===== config.mk =====
export PLATFORM = ihp-sg13g2
export DESIGN_NAME = rv_trace_fifo
export DESIGN_NICKNAME = d
export VERILOG_FILES = /design/src/rtl/rv_trace_fifo.sv
export SDC_FILE = /design/constraint.sdc
export NUM_CORES = 2
export LEC_CHECK = 0
export BUFFER_PORTS_ARGS = -buffer_cell sg13g2_buf_4
export CAP_MARGIN = 20
export CORE_UTILIZATION = 35
export CTS_CLUSTER_SIZE = 4
export DETAILED_ROUTE_END_ITERATION = 7
export SKIP_CTS_REPAIR_TIMING = 1
export SLEW_MARGIN = 0
export SYNTH_ARGS = -nofsm -noshare
export SYNTH_HDL_FRONTEND = slang
export SYNTH_SLANG_ARGS = --single-unit

===== constraint.sdc =====
create_clock -name clk -period 2.1 [get_ports clk]
set_clock_uncertainty 0.15 [all_clocks]
set_input_delay 0.21 -clock clk [delete_from_list [all_inputs] [get_ports clk]]
set_output_delay 0.21 -clock clk [all_outputs]
set_load 0.1 [all_outputs]

===== src/rtl/rv_trace_fifo.sv =====
// Retirement trace FIFO: merges rf writes and dm stores into one ordered stream.
// Show-ahead head, up to two pushes per cycle, saturating drop counter.
module rv_trace_fifo #(
    parameter int DEPTH = 16
) (
    input  logic                     clk,
    input  logic                     rst,
    input  logic                     en_i,
    input  logic                     rf_we_i,
    input  logic [4:0]               rf_addr_i,
    input  logic [31:0]              rf_data_i,
    input  logic                     dm_we_i,
    input  logic [31:0]              dm_addr_i,
    input  logic [31:0]              dm_data_i,
    input  logic [3:0]               dm_be_i,
    output logic                     trc_valid_o,
    input  logic                     trc_ready_i,
    output logic                     trc_kind_o,
    output logic [31:0]              trc_addr_o,
    output logic [31:0]              trc_data_o,
    output logic [3:0]               trc_be_o,
    output logic [$clog2(DEPTH):0]   level_o,
    output logic [15:0]              drop_cnt_o,
    output logic                     overflow_o
);

    localparam int AW = $clog2(DEPTH);
    localparam int LW = AW + 1;
    localparam int EW = 69;

    logic [EW-1:0] mem_q [DEPTH];
    logic [AW-1:0] wr_ptr_q, wr_ptr_d;
    logic [AW-1:0] rd_ptr_q, rd_ptr_d;
    logic [LW-1:0] level_q, level_d;
    logic [LW-1:0] free;
    logic [15:0]   drop_q, drop_d;
    logic          ovf_q, ovf_d;
    logic          rf_ev, dm_ev, pop;
    logic [1:0]    n_ev, n_push, n_drop;
    logic [EW-1:0] rf_ent, dm_ent, ent0, head;
    logic [16:0]   drop_sum;

    always_comb begin
        rf_ev  = en_i & rf_we_i & (rf_addr_i != 5'd0);
        dm_ev  = en_i & dm_we_i & (dm_be_i != 4'd0);
        rf_ent = {1'b0, 27'b0, rf_addr_i, rf_data_i, 4'hF};
        dm_ent = {1'b1, dm_addr_i, dm_data_i, dm_be_i};
        ent0   = rf_ev ? rf_ent : dm_ent;
        n_ev   = {1'b0, rf_ev} + {1'b0, dm_ev};
        // space is judged on start-of-cycle occupancy; a pop frees nothing yet
        free   = LW'(DEPTH) - level_q;
        n_push = 2'd0;
        if (free >= LW'(2)) begin
            n_push = n_ev;
        end else if (free == LW'(1) && n_ev != 2'd0) begin
            n_push = 2'd1;
        end
        n_drop   = n_ev - n_push;
        pop      = (level_q != '0) & trc_ready_i;
        wr_ptr_d = wr_ptr_q + AW'(n_push);
        rd_ptr_d = rd_ptr_q + AW'(pop);
        level_d  = level_q + LW'(n_push) - LW'(pop);
        drop_sum = {1'b0, drop_q} + 17'(n_drop);
        drop_d   = drop_sum[16] ? 16'hFFFF : drop_sum[15:0];
        ovf_d    = ovf_q | (n_drop != 2'd0);
    end

    always_ff @(posedge clk) begin
        if (rst) begin
            wr_ptr_q <= '0;
            rd_ptr_q <= '0;
            level_q  <= '0;
            drop_q   <= '0;
            ovf_q    <= 1'b0;
        end else begin
            wr_ptr_q <= wr_ptr_d;
            rd_ptr_q <= rd_ptr_d;
            level_q  <= level_d;
            drop_q   <= drop_d;
            ovf_q    <= ovf_d;
        end
    end

    always_ff @(posedge clk) begin
        if (!rst && n_push != 2'd0) begin
            mem_q[wr_ptr_q] <= ent0;
        end
        if (!rst && n_push == 2'd2) begin
            mem_q[wr_ptr_q + AW'(1)] <= dm_ent;
        end
    end

    assign head        = mem_q[rd_ptr_q];
    assign trc_kind_o  = head[68];
    assign trc_addr_o  = head[67:36];
    assign trc_data_o  = head[35:4];
    assign trc_be_o    = head[3:0];
    assign trc_valid_o = (level_q != '0);
    assign level_o     = level_q;
    assign drop_cnt_o  = drop_q;
    assign overflow_o  = ovf_q;

endmodule


===== ihp-sg13g2_excerpts/config.mk =====
# Some lines of ihp-sg13g2/config.mk
# The design's config.mk overrides what is set with ?=.
export DONT_USE_CELLS += \
sg13g2_lgcp_1 \
sg13g2_sighold \
sg13g2_slgcp_1 \
sg13g2_dfrbp_2
export IO_PLACER_V ?= Metal2
export IO_PLACER_H ?= Metal3
export CORE_MARGIN ?= 17.5
export PLACE_DENSITY ?= 0.65
export MIN_ROUTING_LAYER    ?= Metal2
export MAX_ROUTING_LAYER    ?= Metal5

===== ihp-sg13g2_excerpts/tech.lef =====
# Some lines of ihp-sg13g2/lef/sg13g2_tech.lef
LAYER Metal2
  TYPE ROUTING ;
  DIRECTION VERTICAL ;
  PITCH 0.48 ;
  WIDTH 0.20 ;
END Metal2
LAYER Metal3
  TYPE ROUTING ;
  DIRECTION HORIZONTAL ;
  PITCH 0.42 ;
  WIDTH 0.20 ;
END Metal3
LAYER Metal4
  TYPE ROUTING ;
  DIRECTION VERTICAL ;
  PITCH 0.48 ;
  WIDTH 0.20 ;
END Metal4
LAYER Metal5
  TYPE ROUTING ;
  DIRECTION HORIZONTAL ;
  PITCH 0.42 ;
  WIDTH 0.20 ;
END Metal5
# Some lines of ihp-sg13g2/lef/sg13g2_stdcell.lef
SITE CoreSite
  CLASS CORE ;
  SIZE 0.48 BY 3.78 ;
END CoreSite

===== ihp-sg13g2_excerpts/setRC.tcl =====
# Some lines of ihp-sg13g2/setRC.tcl
# Resistance in kohm and capacitance in pF, per um of wire. Final timing uses extracted values instead.
set_layer_rc -layer Metal2 -resistance 2.53519E-03 -capacitance 1.69121E-04
set_layer_rc -layer Metal3 -resistance 1.54329E-03 -capacitance 1.82832E-04
set_layer_rc -layer Metal4 -resistance 6.31424E-04 -capacitance 1.66454E-04
set_layer_rc -layer Metal5 -resistance 6.84051E-04 -capacitance 8.57431E-05
set_wire_rc -signal -resistance 2.07259E-03 -capacitance 1.73072E-04
set_wire_rc -clock -resistance 2.48603E-03 -capacitance 1.44812E-04

===== ihp-sg13g2_excerpts/cells.lib =====
/* Excerpt of the cell library that the flow read, with its values unchanged. Cells: for some kinds
   of gate, the type with the most total area after synthesis. Some cells of the worst setup path
   after synthesis are included. Some of that path's arcs have their delay table, in full. Other
   cells, attributes and tables are omitted. */
/* ihp-sg13g2/lib/sg13g2_stdcell_typ_1p20V_25C.lib */
library (sg13g2_stdcell_typ_1p20V_25C) {
  delay_model : table_lookup;
  capacitive_load_unit (1,pf);
  leakage_power_unit : "1pW";
  time_unit : "1ns";
  voltage_unit : "1V";
  nom_temperature : 25;
  nom_voltage : 1.2;
  operating_conditions (sg13g2_stdcell_typ_1p20V_25C) {
    process : 1;
    temperature : 25;
    voltage : 1.2;
  }
  lu_table_template (TIMING_DELAY_7x7ds1) {
    variable_1 : input_net_transition;
    variable_2 : total_output_net_capacitance;
  }
  cell (sg13g2_a22oi_1) {
    area : 10.8486;
    cell_leakage_power : 138.865;
    pin (Y) {
      direction : "output";
      function : "!((A1*A2)+(B1*B2))";
    }
    pin (A1) {
      direction : "input";
      capacitance : 0.00310361;
    }
    pin (A2) {
      direction : "input";
      capacitance : 0.00309569;
    }
    pin (B1) {
      direction : "input";
      capacitance : 0.00303787;
    }
    pin (B2) {
      direction : "input";
      capacitance : 0.00301539;
    }
  }
  cell (sg13g2_buf_2) {
    area : 9.072;
    pin (X) {
      direction : "output";
      function : "A";
      timing () {
        related_pin : "A";
        timing_sense : positive_unate;
        timing_type : combinational;
        cell_rise (TIMING_DELAY_7x7ds1) {
          index_1 ("0.0186, 0.0966, 0.174, 0.3294, 0.6408, 1.263, 2.5074");
          index_2 ("0.001, 0.0468, 0.078, 0.1296, 0.216, 0.36, 0.6");
          values ( \
            "0.0560683, 0.126202, 0.169967, 0.241918, 0.362315, 0.562233, 0.895548", \
            "0.0935084, 0.164723, 0.20844, 0.280341, 0.400506, 0.601202, 0.934418", \
            "0.117733, 0.190429, 0.234213, 0.306203, 0.42641, 0.626761, 0.960431", \
            "0.152792, 0.229717, 0.272788, 0.344359, 0.46425, 0.664215, 0.997503", \
            "0.200937, 0.287749, 0.330368, 0.401223, 0.520785, 0.719891, 1.05289", \
            "0.26609, 0.368462, 0.411913, 0.48229, 0.601108, 0.800279, 1.13212", \
            "0.354724, 0.48041, 0.528316, 0.600564, 0.719995, 0.917843, 1.24889" \
          );
        }
      }
    }
    pin (A) {
      direction : "input";
      capacitance : 0.00261926;
    }
  }
  cell (sg13g2_dfrbpq_1) {
    area : 48.9888;
    cell_leakage_power : 510.516;
    pin (Q) {
      direction : "output";
      function : "IQ";
    }
    pin (CLK) {
      direction : "input";
      capacitance : 0.00276968;
    }
    pin (D) {
      direction : "input";
      capacitance : 0.00141962;
    }
    pin (RESET_B) {
      direction : "input";
      capacitance : 0.00508666;
    }
    ff (IQ,IQN) {
      clear : "RESET_B'";
      clocked_on : "CLK";
      next_state : "D";
    }
  }
  cell (sg13g2_mux4_1) {
    area : 38.1024;
    cell_leakage_power : 464.975;
    pin (X) {
      direction : "output";
      function : "(A0*(!S0*!S1))+(A1*(S0*!S1))+(A2*(!S0*S1))+(A3*(S0*S1))";
    }
    pin (A0) {
      direction : "input";
      capacitance : 0.0027824;
    }
    pin (A1) {
      direction : "input";
      capacitance : 0.00275974;
    }
    pin (A2) {
      direction : "input";
      capacitance : 0.00278105;
    }
    pin (A3) {
      direction : "input";
      capacitance : 0.00284281;
    }
    pin (S0) {
      direction : "input";
      capacitance : 0.00824878;
    }
    pin (S1) {
      direction : "input";
      capacitance : 0.00501805;
    }
  }
  cell (sg13g2_nand4_1) {
    area : 10.8864;
    pin (Y) {
      direction : "output";
      function : "!(A*B*C*D)";
      timing () {
        related_pin : "D";
        timing_sense : negative_unate;
        timing_type : combinational;
        cell_fall (TIMING_DELAY_7x7ds1) {
          index_1 ("0.0186, 0.0966, 0.174, 0.3294, 0.6408, 1.263, 2.5074");
          index_2 ("0.001, 0.0234, 0.039, 0.0648, 0.108, 0.18, 0.3");
          values ( \
            "0.0829563, 0.26089, 0.383439, 0.585524, 0.924268, 1.4886, 2.429", \
            "0.108794, 0.289985, 0.412895, 0.615797, 0.954387, 1.51909, 2.45905", \
            "0.1265, 0.313436, 0.436884, 0.639755, 0.978807, 1.54337, 2.48389", \
            "0.15249, 0.354015, 0.480567, 0.684932, 1.02435, 1.58912, 2.53059", \
            "0.187634, 0.422377, 0.557601, 0.77073, 1.11463, 1.68012, 2.62139", \
            "0.228723, 0.531543, 0.685669, 0.918641, 1.28188, 1.86062, 2.80524", \
            "0.284925, 0.693449, 0.885356, 1.15815, 1.56272, 2.18255, 3.1595" \
          );
        }
      }
    }
    pin (A) {
      direction : "input";
      capacitance : 0.00287103;
    }
    pin (B) {
      direction : "input";
      capacitance : 0.00301034;
    }
    pin (C) {
      direction : "input";
      capacitance : 0.00302907;
    }
    pin (D) {
      direction : "input";
      capacitance : 0.00299934;
    }
  }
}

; After elaboration in Yosys (flattened, before gate mapping)
; Memory sizes are Yosys's and may differ from the RTL's. A register that Yosys moved wholly into a read port is not among the register bits.
; Cells that the tools add are included.
[classes]
n_eq_ne = 2
muxes = 9
bitwise_logic = 6
n_addsub = 9
order_cmp = 1
n_reduce_logical = 10
[ops]
columns = operator, n
row1 = $mux W69, 1
row2 = $add A16 B2 Y17, 1
row3 = $mux W16, 1
row4 = $reduce_bool A5 Y1, 2
row5 = $reduce_bool A2 Y1, 3
row6 = $add A5 B2 Y5, 1
row7 = $and A1 B1 Y1, 5
row8 = $eq A5 B1 Y1 const B, 1
row9 = $ge A5 B2 Y1 const B, 1
row10 = $mux W1, 5
row11 = $sub A5 B1 Y5, 1
row12 = $sub A5 B5 Y5 const A, 1
row13 = $add A4 B1 Y4, 1
row14 = $add A4 B1 Y4 const B, 1
row15 = $add A4 B2 Y4, 1
row16 = $mux W4, 1
row17 = $reduce_bool A4 Y1, 1
row18 = $logic_and A1 B1 Y1, 3
row19 = $add A1 B1 Y2, 1
row20 = $eq A2 B2 Y1 const B, 1
row21 = $mux W2, 1
row22 = $sub A2 B2 Y2, 1
row23 = $logic_not A1 Y1, 1
row24 = $or A1 B1 Y1, 1
[word_totals]
elab_cells = 43
n_memories = 1
in_bits = 111
regBits = 30
ram_bits = 1104
[memory_table]
columns = memory, depth, word_bits, read_ports, rd_clocked_by_memory_dff, write_ports, line
row1 = mem_q, 16, 69, 1, 1, 2, 31  ; logic [EW-1:0] mem_q [DEPTH];

; Logic depth before layout (Yosys ltp)
[depth]
word_depth = 11
depth_mapped = 15
mapped_depth_nobuf = 7

; Least setup slack after synthesis
; Ideal clock, no wire load.
[synth_path]
path_type = register to register
start = register level_q[4], in the netlist level_o[4]
end = memory mem_q[15][53]
path_buffers = 7
synth_period_minus_slack_ns = 2.109
slack_ns = -0.009
path_stages_with_launch = 15
t_required_ns = 1.832
t_arrival_ns = 1.842
path_cell_list = dfrbpq_1 buf_4 inv_2 a221oi_1 buf_2 nand4_1 buf_4 o21ai_1 buf_8 nand4_1 buf_4 buf_16 buf_16 a22oi_1 inv_1
[synth_rtl]
columns = element, line
row1 = "start, declared", 34  ; logic [LW-1:0] level_q, level_d;
row2 = "start signal, assigned", 78  ; level_q <= level_d;
row3 = "end, declared", 31

; Cells and area after synthesis, for the excerpt's cell types
[synth_cells_by_type]
columns = cell, n, area_um2
row1 = dfrbpq_1, 1134, 55553.3
row2 = mux4_1, 345, 13145.3
row3 = a22oi_1, 1029, 11163.2
row4 = buf_2, 127, 1152.1
row5 = nand4_1, 15, 163.3
row6 = types not in the excerpt (31), 2606, 21633.1
row7 = total, 5256, 102810.4

; Cell delays on the worst setup path before layout
; Ideal clock, no wire load.
[synth_launch]
path_type = register to register
launch_clk_at_ns = 0.0000
[synth_path_arcs]
columns = cell, pins, edges, input_slew_ns, output_load_pF, arc_delay_ns, t_out_ns
row1 = dfrbpq_1, CLK -> Q, rise -> rise, 0.0000, 0.1039, 0.4358, 0.4358
row2 = buf_4, A -> X, rise -> rise, 0.4256, 0.0230, 0.2267, 0.6624
row3 = inv_2, A -> Y, rise -> fall, 0.0572, 0.0173, 0.0500, 0.7124
row4 = a221oi_1, B2 -> Y, fall -> rise, 0.0385, 0.0027, 0.1296, 0.8420
row5 = buf_2, A -> X, rise -> rise, 0.1040, 0.0153, 0.1181, 0.9601
row6 = nand4_1, D -> Y, rise -> fall, 0.0458, 0.0036, 0.1123, 1.0724
row7 = buf_4, A -> X, fall -> fall, 0.0835, 0.0113, 0.1008, 1.1732
row8 = o21ai_1, B1 -> Y, fall -> rise, 0.0261, 0.0087, 0.0559, 1.2291
row9 = buf_8, A -> X, rise -> rise, 0.1229, 0.0247, 0.1115, 1.3406
row10 = nand4_1, D -> Y, rise -> fall, 0.0306, 0.0036, 0.1072, 1.4478
row11 = buf_4, A -> X, fall -> fall, 0.0847, 0.0456, 0.1255, 1.5733
row12 = buf_16, A -> X, fall -> fall, 0.0503, 0.0579, 0.0884, 1.6617
row13 = buf_16, A -> X, fall -> fall, 0.0277, 0.0304, 0.0727, 1.7344
row14 = a22oi_1, A2 -> Y, fall -> rise, 0.0220, 0.0029, 0.0739, 1.8083
row15 = inv_1, A -> Y, rise -> fall, 0.0660, 0.0014, 0.0332, 1.8415
[synth_capture]
t_arrival_ns = 1.8415
t_required_ns = 1.8321
slack_ns = -0.0095

==> results.txt <==
vias in the first global route -> 47160
crit-path max FO -> 8
Die W -> 577.1 um
FP Rows -> 143
worst hold path type -> reg2reg
Reg2Reg Launch Point -> level_o[1]
maximum capacitance violations -> 0
Final Hold Fails -> 0
layout net count -> 7495
Finished Layout Cells -> 7423
WP data required -> 2.27 ns
sequential share of the synthesized area -> 54.03%
flop2flop setup slack -> -0.05 ns
area leader, netlist -> dfrbpq_1
Die Height -> 577.1 um
# DRC -> 0
Initial Util -> 35.14%
clk sinks -> 1134
Synth Register Bits -> 1134
IO Pins -> 203
global placement routability congestion -> 0.4929
Metal3 usage -> 17.82%
busiest layer in global routing -> Metal2
antenna violations before repair -> 3
RR Endpoint -> mem_q[6][22]
CTS root buf -> buf_16
hold endpoint -> mem_q[9][39]
max_slew headroom -> 83.59%
LEAKAGE -> 10800 nW
worst vdd ir -> 18.01 mV
iteration-0 DRC count of the detailed router -> 3202
startpoint types -> input pin
fraction of layout cells with a size suffix above 1 -> 16.22%
Core ar. -> 292700 um^2
Die Area -> 333000 um^2
max-slew violations -> 0
largest net degree at the start of global routing -> 17
Final WS setup -> -0.1263 ns
Reg2Reg Depth -> 13
clock latency on the worst-skew pair -> 0.45 ns
Via Count -> 47530
GRT Total Usage -> 10.50%
max-fanout violation count -> 1
first-pass GRT wire length -> 400600 um
placed cell area -> 116800 um^2
Area Growth Syn to Fin -> 36.30%
Vias/cell -> 6.403
Worst-path clk slew -> 0.02 ns
H-tree depth -> 6
share of the synthesized area in the top cell type -> 54.03%
RSZ-0062 raised after global routing -> yes
distinct cell type count after synthesis -> 36
hold path startpoint -> mem_q[9][39]
TritonCTS clock tree -> built
post-route cell area -> 140200 um^2
1st-pass router iterations -> 5
ANT nets after route -> 0
largest cells by area after synthesis -> dfrbpq_1 54%, mux4_1 13%, a22oi_1 11%
Power per Cell Area -> 596.4 nW/um^2
status -> finished, violations left
GRT Metal2 Usage -> 24.28%
failing checks -> max-fanout violations, negative setup slack
fmax -> 0.4492 GHz
utilization after layout -> 47.90%
CTS Buf Count -> 365
Tapcells -> 0
Worst Tran Pin Value -> 0.4114 ns
YS warnings -> 1
Post-Syn Area -> 102800 um^2
WS Path Type -> in2reg
Worst Path Arrival -> 2.40 ns
GR Util Metal4 -> 0.3938%
largest buffer count on any clock path -> 4
final critical-path share of the clock period -> 106.0%
syn avg cell area -> 19.57 um^2
DR WL/cell -> 38.07 um
worst hold path depth -> 2
global route overflow -> 0
min Tclk post-route -> 2.226 ns
CP Capture Type -> flop
# setup viols final -> 496
cells after synthesis -> 5256
DP Wirelength -> 209100 um
final wirelength -> 282600 um
port bufs -> 202
DP Cell Count -> 6842
[through the flow]
step / hold slack, ns / setup slack (ns) / setup TNS (ns) / power (mW)
2_1_floorplan: 0.1102 / 0.01193 / 0 / 41.68
3_3_place_gp: 0.1198 / -0.5759 / -275.60 / 44.94
3_5_place_dp: 0.1247 / -0.5477 / -297.12 / 45.09
4_1_cts: -0.3744 / -0.5397 / -332.66 / 82.36
5_1_grt: -0.001467 / -0.2338 / -16.31 / 85.36
6_report: 0.1294 / -0.1263 / -15.69 / 83.61
[worst max-delay path, cell delays in order]
cell	delay, ns
dlygate4sd3_1	0.41
buf_4	0.16
nor4_1	0.06
a21oi_1	0.25
buf_2	0.22
nand4_1	0.22
buf_1	0.13
nor2_1	0.07
o21ai_1	0.07
buf_2	0.11
buf_8	0.12
buf_2	0.15
and2_1	0.10
a21o_1	0.10
[synthesized netlist by cell type]
library cell     n
nand2_1       1191
dfrbpq_1      1134
a22oi_1       1029
inv_1          474
mux4_1         345
buf_1          342
buf_4          132
buf_2          127
buf_8           85
nor2_1          59
o21ai_1         57
a21o_1          46
and2_1          40
a21oi_1         32
nand3_1         22
nor3_1          16
nand4_1         15
mux2_1          13
or2_1           13
xnor2_1         13
and3_1          12
nand2b_1        12
xor2_1           8
and4_1           7
nor2b_1          7
or4_1            4
buf_16           3
inv_2            3
nor4_1           3
or3_1            3
a221oi_1         2
nand2_2          2
nor2_2           2
a21oi_2          1
nand3b_1         1
tiehi            1
[registers in the layout, indices dropped and copies added (netlist names)]
register and cells:
drop_cnt_o 16, level_o 5, wr_ptr_q 4, overflow_o 1, rd_ptr_q 4, mem_q 1104
[metal layers]
metal / wire length, um / share of wire (%) / up-vias
Metal4: 13520 / 4.8 / 53
Metal3: 130700 / 46 / 1810
Metal5: 688 / 0.24 / -
Metal2: 137700 / 49 / 22770
Metal1: - / - / 22900
[area by class of cell]
cell class / instances / area [um^2]
fill: 15970 / 152500
sequential: 1134 / 55570
multi-input combinational: 2955 / 37090
timing repair buffer: 1317 / 18470
clock buffer: 404 / 18210
tie: 1134 / 8230
inverter: 477 / 2602
clock inverter: 1 / 7.258
antenna: 1 / 5.443
[report_power, final]
group,internal [mW],switching (mW),total [mW]
registers,32.5,0.901,33.4
clock network,27.7,9.76,37.4
logic,5.98,6.81,12.8
total,66.1,17.5,83.6
[kinds of logic after synthesis]
family | synth area share (%)
compound gates | 12.25
xor+xnor | 0.2965
buf+inv | 10.01
flops | 54.03
mux | 13.02
other cells | 0.007059
simple gates | 10.38
[placed cells by master (no fill, tap or decap), drive strengths merged]
master	instances
buf	1603
nand2	1193
tiehi	1134
dfrbpq	1134
a22oi	1029
inv	478
mux4	345
dlygate4sd3	118
nor2	61
o21ai	57
a21o	46
and2	40
a21oi	33
nand3	22
nor3	16
nand4	15
or2	13
xnor2	13
mux2	13
nand2b	12
and3	12
xor2	8
nor2b	7
and4	7
or4	4
or3	3
nor4	3
a221oi	2
antennanp	1
nand3b	1
[worst max-delay path by stage]
stage / from / end / slack (ns)
after floorplan: level_o[2] / mem_q[15][53] / 0.01
after global placement: level_o[1] / mem_q[4][9] / -0.58
after detailed placement: level_o[1] / mem_q[4][9] / -0.55
after CTS: level_o[1] / mem_q[4][9] / -0.54
after global routing: rd_ptr_q[2] / trc_be_o[2] / -0.23
final: rf_addr_i[4] / mem_q[12][65] / -0.13
(Power assumes the default switching activity.)
